$ cat config.mk
export PLATFORM = ihp-sg13g2
export DESIGN_NAME = sipo_rx
export DESIGN_NICKNAME = d
export VERILOG_FILES = /design/src/rtl/sipo_pkg.sv /design/src/rtl/sipo_shift.sv /design/src/rtl/sipo_rx.sv
export SDC_FILE = /design/constraint.sdc
export NUM_CORES = 1
export LEC_CHECK = 0
export ABC_CLOCK_PERIOD_IN_PS = 1200
export BUFFER_PORTS_ARGS = -buffer_cell sg13g2_buf_2
export CORE_AREA = 30 30 93 96
export DETAILED_ROUTE_END_ITERATION = 6
export DIE_AREA = 0 0 123 126
export PLACE_DENSITY = 0.81
export SETUP_SLACK_MARGIN = 0.05
export SLEW_MARGIN = 20
export SYNTH_ARGS = -nofsm -noshare
export SYNTH_HDL_FRONTEND = slang
export SYNTH_SLANG_ARGS = --single-unit
$ cat constraint.sdc
create_clock -name clk -period 1.2 [get_ports clk]
set_input_delay 0.06 -clock clk [delete_from_list [all_inputs] [get_ports clk]]
set_output_delay 0.06 -clock clk [all_outputs]
set_load 0.05 [all_outputs]
$ cat src/rtl/sipo_pkg.sv
// Shared types and sizing helpers for the sipo_rx serial receiver.
package sipo_pkg;

  typedef enum logic [1:0] {
    IDLE = 2'd0,
    DATA = 2'd1,
    PAR  = 2'd2
  } sipo_state_e;

  localparam int unsigned SIPO_WIDTH = 8;

  // Counter must hold the value WIDTH itself, hence the +1.
  function automatic int unsigned cnt_width(input int unsigned width);
    return $clog2(width + 1);
  endfunction

endpackage

$ cat src/rtl/sipo_shift.sv
// MSB-first shift register and bit counter: load restarts a word, shift appends at LSB.
module sipo_shift
  import sipo_pkg::*;
#(
  parameter int unsigned WIDTH = SIPO_WIDTH,
  parameter int unsigned CW    = cnt_width(SIPO_WIDTH)
) (
  input  logic             clk,
  input  logic             rst,
  input  logic             load,
  input  logic             shift,
  input  logic             bit_in,
  output logic [WIDTH-1:0] word_nx,
  output logic [CW-1:0]    count_q
);

  logic [WIDTH-1:0] shreg_q, shreg_d;
  logic [CW-1:0]    count_d;

  always_comb begin
    shreg_d = shreg_q;
    count_d = count_q;
    if (load) begin
      shreg_d = {{(WIDTH-1){1'b0}}, bit_in};
      count_d = CW'(1);
    end else if (shift) begin
      shreg_d = {shreg_q[WIDTH-2:0], bit_in};
      count_d = count_q + CW'(1);
    end
  end

  // Next-cycle contents let the receiver capture a word on the edge that completes it.
  assign word_nx = shreg_d;

  always_ff @(posedge clk or posedge rst) begin
    if (rst) begin
      shreg_q <= '0;
      count_q <= '0;
    end else begin
      shreg_q <= shreg_d;
      count_q <= count_d;
    end
  end

endmodule

$ cat src/rtl/sipo_rx.sv
// Serial-in parallel-out receiver with double-buffered valid/ready output.
// Optional trailing even-parity bit enabled by defining SIPO_PARITY_EN.
module sipo_rx
  import sipo_pkg::*;
#(
  parameter int unsigned WIDTH = SIPO_WIDTH
) (
  input  logic             clk,
  input  logic             rst,
  input  logic             s_in,
  input  logic             s_en,
  input  logic             s_start,
  output logic [WIDTH-1:0] data_out,
  output logic             data_valid,
  input  logic             data_ready,
  output logic             overrun,
  input  logic             ovr_clr,
  output logic             parity_err
);

  localparam int unsigned CW = cnt_width(WIDTH);

  sipo_state_e      state_q, state_d;
  logic [WIDTH-1:0] word_nx;
  logic [CW-1:0]    count_q;
  logic             load, shift, done, word_perr, accept;
  logic [WIDTH-1:0] data_q, data_d;
  logic             valid_q, valid_d, ovr_q, ovr_d, perr_q, perr_d;

  sipo_shift #(.WIDTH(WIDTH), .CW(CW)) u_shift (
    .clk     (clk),
    .rst     (rst),
    .load    (load),
    .shift   (shift),
    .bit_in  (s_in),
    .word_nx (word_nx),
    .count_q (count_q)
  );

  always_comb begin
    state_d   = state_q;
    load      = 1'b0;
    shift     = 1'b0;
    done      = 1'b0;
    word_perr = 1'b0;
    if (s_en) begin
      if (s_start) begin
        load    = 1'b1;
        state_d = DATA;
      end else begin
        case (state_q)
          IDLE: ;
          DATA: begin
            shift = 1'b1;
            if (count_q == CW'(WIDTH - 1)) begin
`ifdef SIPO_PARITY_EN
              state_d = PAR;
`else
              done    = 1'b1;
              state_d = IDLE;
`endif
            end
          end
`ifdef SIPO_PARITY_EN
          PAR: begin
            done      = 1'b1;
            word_perr = (^word_nx) ^ s_in;
            state_d   = IDLE;
          end
`endif
          default: state_d = IDLE;
        endcase
      end
    end
  end

  always_comb begin
    accept  = valid_q & data_ready;
    data_d  = data_q;
    perr_d  = perr_q;
    valid_d = valid_q & ~accept;
    ovr_d   = ovr_q & ~ovr_clr;
    // A word completing on an accepting edge takes the slot being vacated.
    if (done) begin
      if (!valid_q || accept) begin
        data_d  = word_nx;
        perr_d  = word_perr;
        valid_d = 1'b1;
      end else begin
        ovr_d = 1'b1;
      end
    end
  end

  always_ff @(posedge clk or posedge rst) begin
    if (rst) begin
      state_q <= IDLE;
      data_q  <= '0;
      valid_q <= 1'b0;
      ovr_q   <= 1'b0;
      perr_q  <= 1'b0;
    end else begin
      state_q <= state_d;
      data_q  <= data_d;
      valid_q <= valid_d;
      ovr_q   <= ovr_d;
      perr_q  <= perr_d;
    end
  end

  assign data_out   = data_q;
  assign data_valid = valid_q;
  assign overrun    = ovr_q;
  assign parity_err = perr_q;

endmodule

==> reports/summary.md, run 1 <==
Number of tap instances: 0. The first global-routing pass estimated 4740 um of wire. In this run the vertical extent of the chip is 126 um. The via-per-instance ratio is 5.94, and the remaining antenna violation count after routing is 0. Maximum number of pins on one net before global-route repair: 9. The max-fanout violation count came out at 0. Across the VDD grid, the largest voltage drop is 4.04 mV.

In this run the core area contains 17 standard-cell rows. The HPWL after detailed placement is 2430 um. The setup TNS was 0 ps; the wire length after detailed routing was 2920 um.

The overall via count from detail_route was 695. Traced cell by cell, the critical path runs through nand3_1 -> nor2_1 -> and3_2 -> mux2_1. After synthesis the cells add up to 0.00184 mm^2. Power spread over the standard cell area amounts to 763 mW/mm^2. Synthesis instantiated 20 different standard cells from the library. Synthesized flop and latch total: 23. The number of search-and-repair iterations in the first detailed-routing pass is 4. The tools report the number of buffers between clock root and the deepest sink as 2. After detailed routing, the Metal3 layer carries 1280 um of wire. The type of the setup path with the least slack was flop to flop. Among cell families on the critical path, the largest total delay comes from simple AND/OR/NAND/NOR gates. The repair_antennas step left the layout with diodes totalling 0.

After global routing the overflow that remains totals 0. The largest single stage delay on the critical path is 270 ps. For the portion of the post-synthesis area used by sequential elements, the log shows 0.614. The tree built by TritonCTS fans out to 23 sinks. The flow ran to the end, and the final reports show no timing, DRC or antenna violations.

For the switching power, the log shows 278 uW. After detailed routing, the wire length on Metal2 is 1570 um. The number of antenna violations at the first check in global routing is 0, and the total CTS buffers is 5. The critical path buffer and inverter count is 0, and the share of the cycle needed by the critical path after routing is 0.866. After clock tree synthesis, the clock-pin slew on the worst setup and hold paths is 60 ps. The CTS root buffer was buf_2. The cell type of the slowest stage on the worst timing path was and3_2. Setup violations remaining at the end of the flow were counted as 0. The mean routed wirelength per cell is 25.0 um, and the number of warnings printed during yosys synthesis is 1.

The sequential fraction of design power is 0.745. The time the worst path needs with I/O delays and setup came out at 1040 ps. Transition time at the pin with the least slew margin: 216 ps.

The wire length on Metal4 came out at 78 um. Buffers added to address setup during post-CTS repair amount to 0. For the count of max-cap constraint violations, the log shows 0.

The share of layout cells above drive strength 1 came out at 0.214. For the final database, setup skew stands at 6.33 ps. The logs give 0.0277 for the all-layer global routing usage and 0 for the remaining design rule violation count. The maximum clock frequency was 963 MHz; the worst slew margin relative to its limit was 0.914.

The initial cell density of the core is 0.458, and the critical-path maximum fanout is 8. The initial detailed-routing violation count is 27. The net count after synthesis was 99; the area growth from synthesis to layout was 10.1%. Setup repair after global routing left no endpoint under its margin. The mean instance size in the synthesized netlist was 20.0 um^2. The run gives 1120 ps as the critical path arrival. The area inside the core boundary is 0.00401 mm^2. The worst setup path is captured at a flop. The final layout contains 125 nets. The logs give 0 for the final number of hold-violating endpoints and 0.505 for the final weighted congestion of routability-driven global placement. For the number of primary I/O pins, the log shows 18. The logs give 2 for the number of levels the H-tree was split into and 0.0155 mm^2 for the floorplan die area. The clock network fraction of design power was 0.147; the smallest setup slack after layout was 161 ps.

The net switching fraction of the power works out to 0.181. Classification of the worst-slack hold path: primary input to flop. The fraction of power consumed by combinational cells is 0.108.

Number of max-slew violations in the final report: 0. The run gives 190 ps as the clock insertion delay at the later pin of the skew report. In this run the static leakage power is 130 nW. Port buffering added 16 buffers. The tools report the via count of the first global-routing pass as 743.

Internal power contribution: 1.26 mW. The worst setup path is launched from a flop. Required time of the critical path: 1280 ps. In the synthesized netlist, the number of instances is 92. From left edge to right edge, the die measures 123 um. The worst setup timing slack at the placement stage was 91.4 ps. TritonCTS built the clock tree.
[tightest hold or removal path, delay by kind of cell]
kind | cells | cell delay (ps)
and+or+nand+nor | 1 | 70
AOI/OAI and AO/OA | 1 | 40
buffers and inverters | 1 | 50
[routing by layer]
metal	up-vias	share of wire	GRT usage
Metal4	0	0.027	0
Metal1	382	-	-
Metal5	-	0	0
Metal3	16	0.44	0.0441
Metal2	297	0.54	0.0699
[synthesized netlist by cell type]
| cell | count | area (um^2) |
|---|---|---|
| dfrbpq_1 | 23 | 1130 |
| o21ai_1 | 20 | 181 |
| nand2_1 | 11 | 79.8 |
| mux2_1 | 9 | 163 |
| a21oi_1 | 4 | 36.3 |
| buf_1 | 3 | 21.8 |
| inv_1 | 3 | 16.3 |
| nand3_1 | 3 | 27.2 |
| nor2_1 | 3 | 21.8 |
| buf_8 | 2 | 47.2 |
| nand2b_1 | 2 | 18.1 |
| a21o_1 | 1 | 12.7 |
| and2_2 | 1 | 10.9 |
| and3_1 | 1 | 12.7 |
| nand4_1 | 1 | 10.9 |
| nor2_2 | 1 | 10.9 |
| nor2b_1 | 1 | 9.07 |
| nor2b_2 | 1 | 12.7 |
| nor3_1 | 1 | 9.07 |
| tielo | 1 | 7.26 |
[cells by family (layout without fill, tap and decap cells)]
logic type	count (synthesis)	in the layout	share of synthesized area
AO/OA/AOI/OAI	25	25	0.125
flip-flops	23	23	0.614
multiplexers	9	9	0.0889
other	1	1	0.00395
buffers and inverters	8	33	0.0464
AND/OR/NAND/NOR	26	26	0.122
[flip-flops by register name (all words and copies together) (netlist names)]
name,count
u_shift.shreg_q,8
overrun,1
u_shift.count_q,4
data_out,8
state_q,1
data_valid,1
[final timing paths]
path | from | to | slack (ps) | cells after the start
hold reg to reg | overrun | overrun | 300 | 2
max in group asynchronous | rst | u_shift.count_q[2] | 780 | 3
setup reg to reg | u_shift.count_q[1] | data_out[4] | 160 | 4
hold / removal | ovr_clr | overrun | 60 | 3
min in group asynchronous | rst | u_shift.shreg_q[7] | 130 | 2
setup / recovery | u_shift.count_q[1] | data_out[4] | 160 | 4
[power groups by stage]
stage | registers [mW] | clock network, mW | logic, mW
CTS | 1.15 | 0.236 | 0.169
global route | 1.15 | 0.261 | 0.183
global placement | 1.16 | 0 | 0.162
finish | 1.15 | 0.227 | 0.166
detailed placement | 1.17 | 0 | 0.168
floorplan | 1.20 | 0 | 0.0848
[cell type report]
cell class              count  area, um^2
multi-input cells          60         617
clock inverters             1        5.44
inverters                   3        16.3
repair buffers             24         203
fillers                   247        1990
flip-flops and latches     23        1130
clock buffers               5        45.4
tie cells                   1        7.26
[through the flow]
step / cells / total power [mW] / area [um^2] / utilization / hold WS [ps]
3_3_place_gp: 111 / 1.33 / 1970 / 0.491 / 251
2_1_floorplan: 92 / 1.28 / 1840 / - / 158
6_report: 117 / 1.54 / 2020 / 0.504 / 59.5
4_1_cts: 117 / 1.55 / 2020 / 0.504 / 50.8
5_1_grt: 117 / 1.60 / 2020 / 0.504 / 38.3
3_5_place_dp: 111 / 1.34 / 1970 / 0.491 / 258
[cells in the final DEF, fill, tap and decap left out]
| cell type | synthesis | final |
|---|---|---|
| a21o_1 | 1 | 1 |
| a21oi_1 | 4 | 4 |
| and2_2 | 1 | 1 |
| and3_2 | 0 | 1 |
| buf_1 | 3 | 8 |
| buf_2 | 0 | 21 |
| dfrbpq_1 | 23 | 23 |
| inv_1 | 3 | 4 |
| mux2_1 | 9 | 9 |
| nand2_1 | 11 | 11 |
| nand2b_1 | 2 | 2 |
| nand3_1 | 3 | 3 |
| nand4_1 | 1 | 1 |
| nor2_1 | 3 | 3 |
| nor2_2 | 1 | 1 |
| nor2b_1 | 1 | 1 |
| nor2b_2 | 1 | 1 |
| nor3_1 | 1 | 1 |
| o21ai_1 | 20 | 20 |
| tielo | 1 | 1 |
[timing repair]
action | CTS | global route
gates resized for setup | 0 | 1
hold endpoints to repair | 0 | 0
setup endpoints to repair | 0 | 8
hold buffers | 0 | 0
(Power assumes the default switching activity.)
==> run 2: changes to the inputs <==
--- a/config.mk
+++ b/config.mk
@@ -5,12 +5,13 @@
 export SDC_FILE = /design/constraint.sdc
 export NUM_CORES = 1
 export LEC_CHECK = 0
+export ABC_AREA = 1
 export ABC_CLOCK_PERIOD_IN_PS = 1200
 export BUFFER_PORTS_ARGS = -buffer_cell sg13g2_buf_2
 export CORE_AREA = 30 30 93 96
 export DETAILED_ROUTE_END_ITERATION = 6
 export DIE_AREA = 0 0 123 126
-export PLACE_DENSITY = 0.81
+export PLACE_DENSITY = 0.8
 export SETUP_SLACK_MARGIN = 0.05
 export SLEW_MARGIN = 20
 export SYNTH_ARGS = -nofsm -noshare
==> run 2 against run 1 <==
Against the previous run: via count grew 11%; global-route usage grew 0.24 points; worst hold slack lost 6.9 ps; highest routed layer unchanged.
==> reports/summary.md, run 2 <==
The top cell types in the final layout, fill and taps aside, are 31 x nand2_1, 22 x dfrbpq_1, 21 x buf_2. The tools report the overall via count from detail_route as 768 (+11%). The synthesized flop and latch total is 22 (-4.3%), and the clock skew is 8.56 ps (+2.22 ps).

TritonCTS built the clock tree. Floorplan die area: 0.0155 mm^2 (unchanged). For the hold-fix buffer count after cts, the log shows 0 (unchanged).

The gate count after technology mapping was 105 (+14%); the total area of sequential cells was 0.00108 mm^2 (-4.3%). For the critical path arrival, the log shows 1060 ps (-60 ps). The tools report the required time of the critical path as 1270 ps (about the same). The number of buffers inserted by post-CTS setup repair was 0 (unchanged). The flow ran to the end, and the final reports show no timing, DRC or antenna violations. Start point of the critical path: state_q[0]. The tools report the switching power as 357 uW (+28%). The most common cell type on the critical path is nand2_1. Net count after synthesis: 112 (+13%). The share of layout cells above drive strength 1 is 0.215 (+0.00171). The number of antenna violations at the first check in global routing is 0 (unchanged). The setup TNS came out at 0 ps (unchanged). Following the worst setup path forward leads to its endpoint at data_out[3].

The run gives 123 (+11%) as the total placed cells including tap cells. The initial detailed-routing violation count was 67 (+150%). The clock edge transition at the registers on the reported setup and hold paths was 60 ps (about the same). The run gives 1 (unchanged) as the number of warnings printed during yosys synthesis. The mean instance size in the synthesized netlist was 16.9 um^2 (-15%); the XOR/XNOR share of the synthesized area was 0 (unchanged).

By count the netlist is led by 31 x nand2_1, 22 x dfrbpq_1, 12 x inv_1. The area share of the largest cell type after synthesis is 0.607 (-0.00689), and the share of synthesized cell area in and, or, nand and nor gates is 0.259 (+0.138). The tools report the count of max-cap constraint violations as 0 (unchanged).

Traced cell by cell, the critical path runs through nand2_2 -> nor2_2 -> nand3_1 -> nand2_1 -> nand2_1. The logs give 573 um^2 (-7.1%) for the total area of multi-input combinational cells and 0 (unchanged) for the number of antenna cells inserted. The wire length after detailed routing is 3150 um (+7.7%). Top layer used by detailed routing: Metal4. The die span in y was 126 um (unchanged); the number of standard cells in the final layout excluding fillers was 130 (+11%). Setup repair after global routing left no endpoint under its margin. After synthesis, the cell types taking the most area are dfrbpq_1 61%, nand2_1 13%, nand4_1 4.3%. The all-layer global routing usage was 0.0302 (+0.00245); the number of tap instances was 0 (unchanged). Clock tree synthesis selected as its root buffer the cell buf_2.

Main combinational cell family by area after synthesis: simple AND/OR/NAND/NOR gates. The tools report the maximum resistive drop on vdd as 3.07 mV (-24%). Classification of the worst-slack hold path: primary input to flop. The run gives 0.705 (-0.040) as the sequential fraction of design power. The run gives 1010 MHz (+5.3%) as the maximum clock frequency.

Leaving out fill and tap cells, the most frequent cell in the layout is nand2_1. The tools report the post-cts gate resize count as 0 (unchanged). The final setup violation count came out at 0 (unchanged). The worst setup path is launched from a flop. The tools report the internal power contribution as 1.27 mW (+0.42%). The logs give 107 um (+37%) for the wire length on Metal4 and 2500 um (+2.8%) for the detailed placer's ending HPWL. Among all cell types in the netlist, the one instantiated most often is nand2_1. The endpoint identified for the worst register-to-register timing path is data_out[3].

Number of inserted filler cells in the final layout: 233 (-5.7%). The tools report the number of buffers between clock root and the deepest sink as 2 (unchanged). Via-per-instance ratio: 5.91 (-0.55%).

The max-fanout violation count was 0 (unchanged). The logs give 0 (unchanged) for the remaining antenna violation count after routing and 0.482 (-4.4%) for the final weighted congestion of routability-driven global placement. The area growth from synthesis to layout is 10.8%. The cell type of the slowest stage on the worst timing path was nand3_1. The mean routed wirelength per cell was 24.2 um (-3.0%); the CTS sink count was 22 (-4.3%). The total grt overflow is 0 (unchanged). Width of the die: 123 um (unchanged). The ratio of total power to cell area is 826 mW/mm^2 (+8.3%).

The worst slew margin relative to its limit is 0.878 (-0.0361). The critical-path maximum fanout was 8 (unchanged); the placement row count was 17 (unchanged). The first-pass GRT wire length was 5030 um (+5.9%); the peak per-stage delay on the critical path was 300 ps (+30 ps).

The total CTS buffers is 5 (unchanged), and the fraction of power consumed by combinational cells is 0.149 (+0.041). For the area inside the core boundary, the log shows 0.00401 mm^2 (unchanged). The minimum setup slack among reg-to-reg paths came out at 210 ps (+50 ps). For the final number of hold-violating endpoints, the log shows 0 (unchanged). The maximum number of pins on one net before global-route repair is 9 (unchanged), and the synthesized-area fraction occupied by ao, oa, aoi and oai cells is 0.0633 (-0.0622).

The flip-flop cell with the highest count after synthesis is dfrbpq_1. The transition time at the pin with the least slew margin is 307 ps (+90.4 ps), and the time the worst path needs with I/O delays and setup is 987 ps (-52.4 ps). The flip-flop count of the largest register, all copies and words added is 8, and the Metal3 layer wire length in the routed design is 1240 um (-2.7%).

The count of input and output buffers was 16 (unchanged); the final layout net count was 137 (+9.6%). For the portion of the post-synthesis area used by sequential elements, the log shows 0.607 (-0.00689). The clock network fraction of design power was 0.146 (about the same). The share of the cycle needed by the critical path after routing is 0.822 (-0.0436), and the total power draw is 1.63 mW (+5.4%). The logs give 136 nW (+5.2%) for the leakage power of the design and 4 (unchanged) for the number of search-and-repair iterations in the first detailed-routing pass. The run gives 18 (-10%) as the count of different cell masters after synthesis.

The cell depth of the worst flop-to-flop path is 5 (+1), and the number of primary I/O pins is 18 (unchanged). The number of levels the H-tree was split into was 2 (unchanged). The net switching fraction of the power is 0.220 (+0.0390).

The tools report the category of the worst setup path capture point as a flop. The number of max-slew violations in the final report is 0 (unchanged), and the Metal2 wire length is 1800 um (+15%). The remaining design rule violation count is 0 (unchanged), and the initial cell density of the core is 0.443 (-0.0149). The run gives 0.00178 mm^2 (-3.3%) as the synthesized area.

The multiplexer share of the synthesized area works out to 0 (-0.0889). Biggest area consumer among synthesized cells: dfrbpq_1. For the core occupancy in the finished layout, the log shows 0.491 (-0.0131). The run gives 802 (+7.9%) as the via count of the first global-routing pass. The worst register-to-register path begins at state_q[0]. The setup path with the least slack is of type flop to flop.

Clock insertion delay at the later pin of the skew report: 200 ps (about the same).
==> run 2: cell types whose count changed after synthesis, sizes merged, moves of 6 or more <==
cell	delta
inv	+9
nand2	+25
o21ai	-12
mux2	-9
nand4	+6
==> run 2: layer usage <==
| layer | track usage | up-vias |
|---|---|---|
| Metal1 | - | 401 |
| Metal3 | 0.0398 | 19 |
| Metal5 | 0 | - |
| Metal4 | 0 | 0 |
| Metal2 | 0.0869 | 348 |
==> run 2: kinds of logic (layout without fill, tap and decap cells) <==
logic type	count (synthesis)	count (layout)
compound gates	12	12
other cells	1	1
simple gates	54	54
buf+inv	16	41
flops	22	22
==> run 2: worst max-delay path: cells and delay by family (launching register included) <==
family / cells / cell delay, ps
flip-flops: 1 / 210
AND/OR/NAND/NOR: 5 / 660
==> run 2: per-stage QoR <==
stage | hold WS [ps] | cell area [um^2] | worst slack (ps)
4_1_cts | 44.2 | 1970 | 212
3_3_place_gp | 248 | 1910 | 308
6_report | 52.6 | 1970 | 213
3_5_place_dp | 258 | 1910 | 251
2_1_floorplan | 174 | 1780 | 373
5_1_grt | 34.7 | 1970 | 137
==> run 2: layout make-up <==
cell class,count,share of cell area
Inverter,12,0.0332
Clock buffer,5,0.0230
Multi-Input combinational cell,66,0.291
Clock inverter,2,0.00553
Timing Repair Buffer,22,0.0959
Sequential cell,22,0.547
Tie cell,1,0.00369
==> run 2: how the worst min path moves through the flow <==
| stage | slack (ps) | endpoint | cells after the start | startpoint |
|---|---|---|---|---|
| floorplan | 170 | u_shift.shreg_q[0] | 2 | s_in |
| global placement | 250 | overrun | 3 | ovr_clr |
| detailed placement | 260 | overrun | 3 | ovr_clr |
| finish | 50 | u_shift.shreg_q[0] | 3 | s_in |
| global route | 30 | overrun | 3 | ovr_clr |
| CTS | 40 | u_shift.shreg_q[0] | 3 | s_in |
==> run 2: power groups by stage <==
stage                     clock [mW]  combinational, mW  sequential, mW
after global placement             0              0.237            1.16
final                          0.237              0.243            1.15
after CTS                      0.246              0.248            1.15
after floorplan                    0              0.105            1.23
after global routing           0.273              0.267            1.15
after detailed placement           0              0.246            1.16
==> run 3: changes to the inputs <==
--- a/config.mk
+++ b/config.mk
@@ -5,13 +5,13 @@
 export SDC_FILE = /design/constraint.sdc
 export NUM_CORES = 1
 export LEC_CHECK = 0
-export ABC_AREA = 1
-export ABC_CLOCK_PERIOD_IN_PS = 1200
+export ABC_AREA = 0
+export ABC_CLOCK_PERIOD_IN_PS = 1000
 export BUFFER_PORTS_ARGS = -buffer_cell sg13g2_buf_2
 export CORE_AREA = 30 30 93 96
 export DETAILED_ROUTE_END_ITERATION = 6
 export DIE_AREA = 0 0 123 126
-export PLACE_DENSITY = 0.8
+export PLACE_DENSITY = 0.81
 export SETUP_SLACK_MARGIN = 0.05
 export SLEW_MARGIN = 20
 export SYNTH_ARGS = -nofsm -noshare
==> constraint.sdc (replaced) <==
create_clock -name clk -period 1 [get_ports clk]
set_input_delay 0.05 -clock clk [delete_from_list [all_inputs] [get_ports clk]]
set_output_delay 0.05 -clock clk [all_outputs]
set_load 0.05 [all_outputs]
==> run 3 against run 2 <==
Against the previous run: register-to-register slack got worse by 130 ps; critical path depth is the same; clock skew shrank 0.95 ps; setup slack got worse by 130 ps; count of clock-buffer cells in the layout rose by 2; cell area grew 7.7%; sequential share of layout area shrank 1.5 points; global-route usage fell by 0.19 points; worst hold slack worse by 6.8 ps; first-iteration DRC count decreased by 46%; clock power is 30% higher; sequential power grew 19%; critical endpoint is now data_out[6].
==> reports/summary.md, run 3 (synthesis results as in run 1) <==
The final weighted congestion of routability-driven global placement is 0.505 (+4.7%), and the total area of multi-input combinational cells is 621 um^2 (+8.2%). The run gives 127 (-2.3%) as the number of standard cells in the final layout excluding fillers. The logs give 0 (unchanged) for the number of max-slew violations in the final report and 1000 ps (-60 ps) for the critical path arrival. The logs give 0 (unchanged) for the remaining antenna violation count after routing and 69.6 ps (-182 ps) for the worst setup timing slack at the placement stage. The run gives 240 (+3.0%) as the number of inserted filler cells in the final layout. The tools report the category of the worst setup path capture point as a flop. The logs give 0 (unchanged) for the max-fanout violation count and 0 (unchanged) for the final number of hold-violating endpoints. The via-per-instance ratio was 5.84 (-1.1%); the worst slew margin relative to its limit was 0.910 (+0.0323). Leakage power of the design: 126 nW (-7.8%). The clock skew is 7.61 ps (-0.946 ps).

The tools report the type of element launching the critical path as a flop. The transition time at the pin with the least slew margin was 226 ps (-80.9 ps); the Metal3 routing resource usage after global routing was 0.0437 (+0.00383). Leaving out fill and tap cells, the most frequent cells in the layout are 23 x buf_2, 21 x dfrbpq_1, 20 x o21ai_1. The area inside the core boundary is 0.00401 mm^2 (unchanged), and the worst hold margin is 45.8 ps (-6.75 ps). The tools report the wire length after detailed routing as 3080 um (-2.2%). The initial cell density of the core came out at 0.458 (+0.0149).

The number of buffers between clock root and the deepest sink is 2 (unchanged), and the total non-filler cell area in the finished layout is 0.00212 mm^2 (+7.7%). The library cell used most frequently in the layout, excluding fill and tap cells, is buf_2. The run gives 0 (unchanged) as the number of antenna cells inserted. The tools report the total placed cells including tap cells as 115 (-6.5%). The peak per-stage delay on the critical path came out at 200 ps (-100 ps). The count of max-cap constraint violations was 0 (unchanged); the time the worst path needs with I/O delays and setup was 917 ps (-69.4 ps). The initial detailed-routing violation count is 36 (-46%). The run gives 0.0155 mm^2 (unchanged) as the floorplan die area. The final setup violation count is 0 (unchanged), and the number of tap instances is 0 (unchanged).

Number of primary I/O pins: 18 (unchanged). Detailed placer's ending HPWL: 2350 um (-5.9%). For the number of antenna violations at the first check in global routing, the log shows 0 (unchanged). For the final layout net count, the log shows 133 (-2.9%).

The instance count along the most critical hold path works out to 3 (unchanged). Share of layout cells above drive strength 1: 0.236 (+0.0208). The logs give 9 (unchanged) for the maximum number of pins on one net before global-route repair and 82.8 ps (-131 ps) for the smallest setup slack after layout.

The type of the setup path with the least slack is flop to flop. The core occupancy in the finished layout came out at 0.529 (+0.0380). The die span in y is 126 um (unchanged).

The run gives 5 (unchanged) as the total CTS buffers. The clock edge transition at the registers on the reported setup and hold paths works out to 60 ps (about the same). The maximum resistive drop on vdd is 5.58 mV (+82%). The logs give 0 ps (unchanged) for the setup TNS and 0 (unchanged) for the remaining design rule violation count.

The global-route Metal4 utilization is 0 (unchanged). Total area of sequential cells: 0.00113 mm^2 (+4.9%). CTS sink count: 23 (+4.5%). Clock insertion delay at the later pin of the skew report: 200 ps (about the same). The required time of the critical path was 1080 ps (-190 ps).

The overall via count from detail_route came out at 742 (-3.4%). Placement row count: 17 (unchanged). Traced cell by cell, the critical path runs through and2_2 -> nor2b_2 -> and3_1 -> buf_8 -> mux2_1. The count of input and output buffers was 16 (unchanged).

The cell depth of the worst flop-to-flop path works out to 5 (unchanged). The width of the die was 123 um (unchanged). The first-pass GRT wire length is 4820 um (-4.2%), and the hold-fix buffer count after cts is 0 (unchanged). For the Metal2 layer usage reported by global route, the log shows 0.0729 (-0.0140). The run gives 2 (unchanged) as the number of levels the H-tree was split into. The area growth from synthesis to layout was 15.5%; the via count of the first global-routing pass was 775 (-3.4%). The run gives 0.0282 (-0.00193) as the all-layer global routing usage. TritonCTS built the clock tree. Share of the cycle needed by the critical path after routing: 0.917 (+0.0950). The layer flagged by global routing as most heavily used is Metal2. Ratio of total power to cell area: 896 mW/mm^2 (+8.5%). Total power draw: 1.90 mW (+17%). The tools report the maximum clock frequency as 1090 MHz (+7.6%). Setup repair after global routing could not meet its margin everywhere. The tools report the placed cell area as 0.00202 mm^2 (+5.6%). Total grt overflow: 0 (unchanged). CTS placed an instance of buf_2 at the clock tree root. The number of search-and-repair iterations in the first detailed-routing pass was 4 (unchanged); the critical-path maximum fanout was 8 (unchanged).

The mean routed wirelength per cell is 24.2 um (about the same). Classification of the worst-slack hold path: primary input to flop. The run finished with clean final reports. On the critical path, the stage with the largest delay is an instance of dfrbpq_2.
[run 3: cell type report]
class	count	area share
clock buffer	7	0.0282
clock inverter	1	0.00257
inverter	3	0.00770
multi-input combinational	60	0.293
sequential	23	0.533
tie	1	0.00342
timing repair buffer	32	0.133
[run 3: power breakdown]
group / internal [mW] / switching [mW]
registers: 1.34 / 0.0328
clock network: 0.125 / 0.183
logic: 0.0828 / 0.136
[run 3: what timing repair did]
item | CTS | global route
endpoints found under the setup margin | 1 | 9
setup buffers | 2 | 2
gates resized for setup | 0 | 2
pin swaps | 0 | 3
[run 3: per-layer routing]
metal,vias to the layer above,wire length [um]
Metal5,-,0
Metal4,0,37
Metal3,9,1310
Metal2,333,1730
Metal1,400,-
[run 3: path summary, 6_finish.rpt]
path,start,end,slack [ps]
min in group asynchronous,rst,u_shift.shreg_q[5],140
max reg2reg,state_q[0],data_out[6],80
min,ovr_clr,overrun,50
max in group asynchronous,rst,overrun,560
min reg2reg,overrun,overrun,300
max,state_q[0],data_out[6],80
[run 3: critical path: cells and delay by family, from the launching register on]
| kind | cells | cell delay [ps] |
|---|---|---|
| AND/OR/NAND/NOR | 3 | 360 |
| flip-flops | 1 | 200 |
| multiplexers | 1 | 160 |
| buffers and inverters | 1 | 100 |
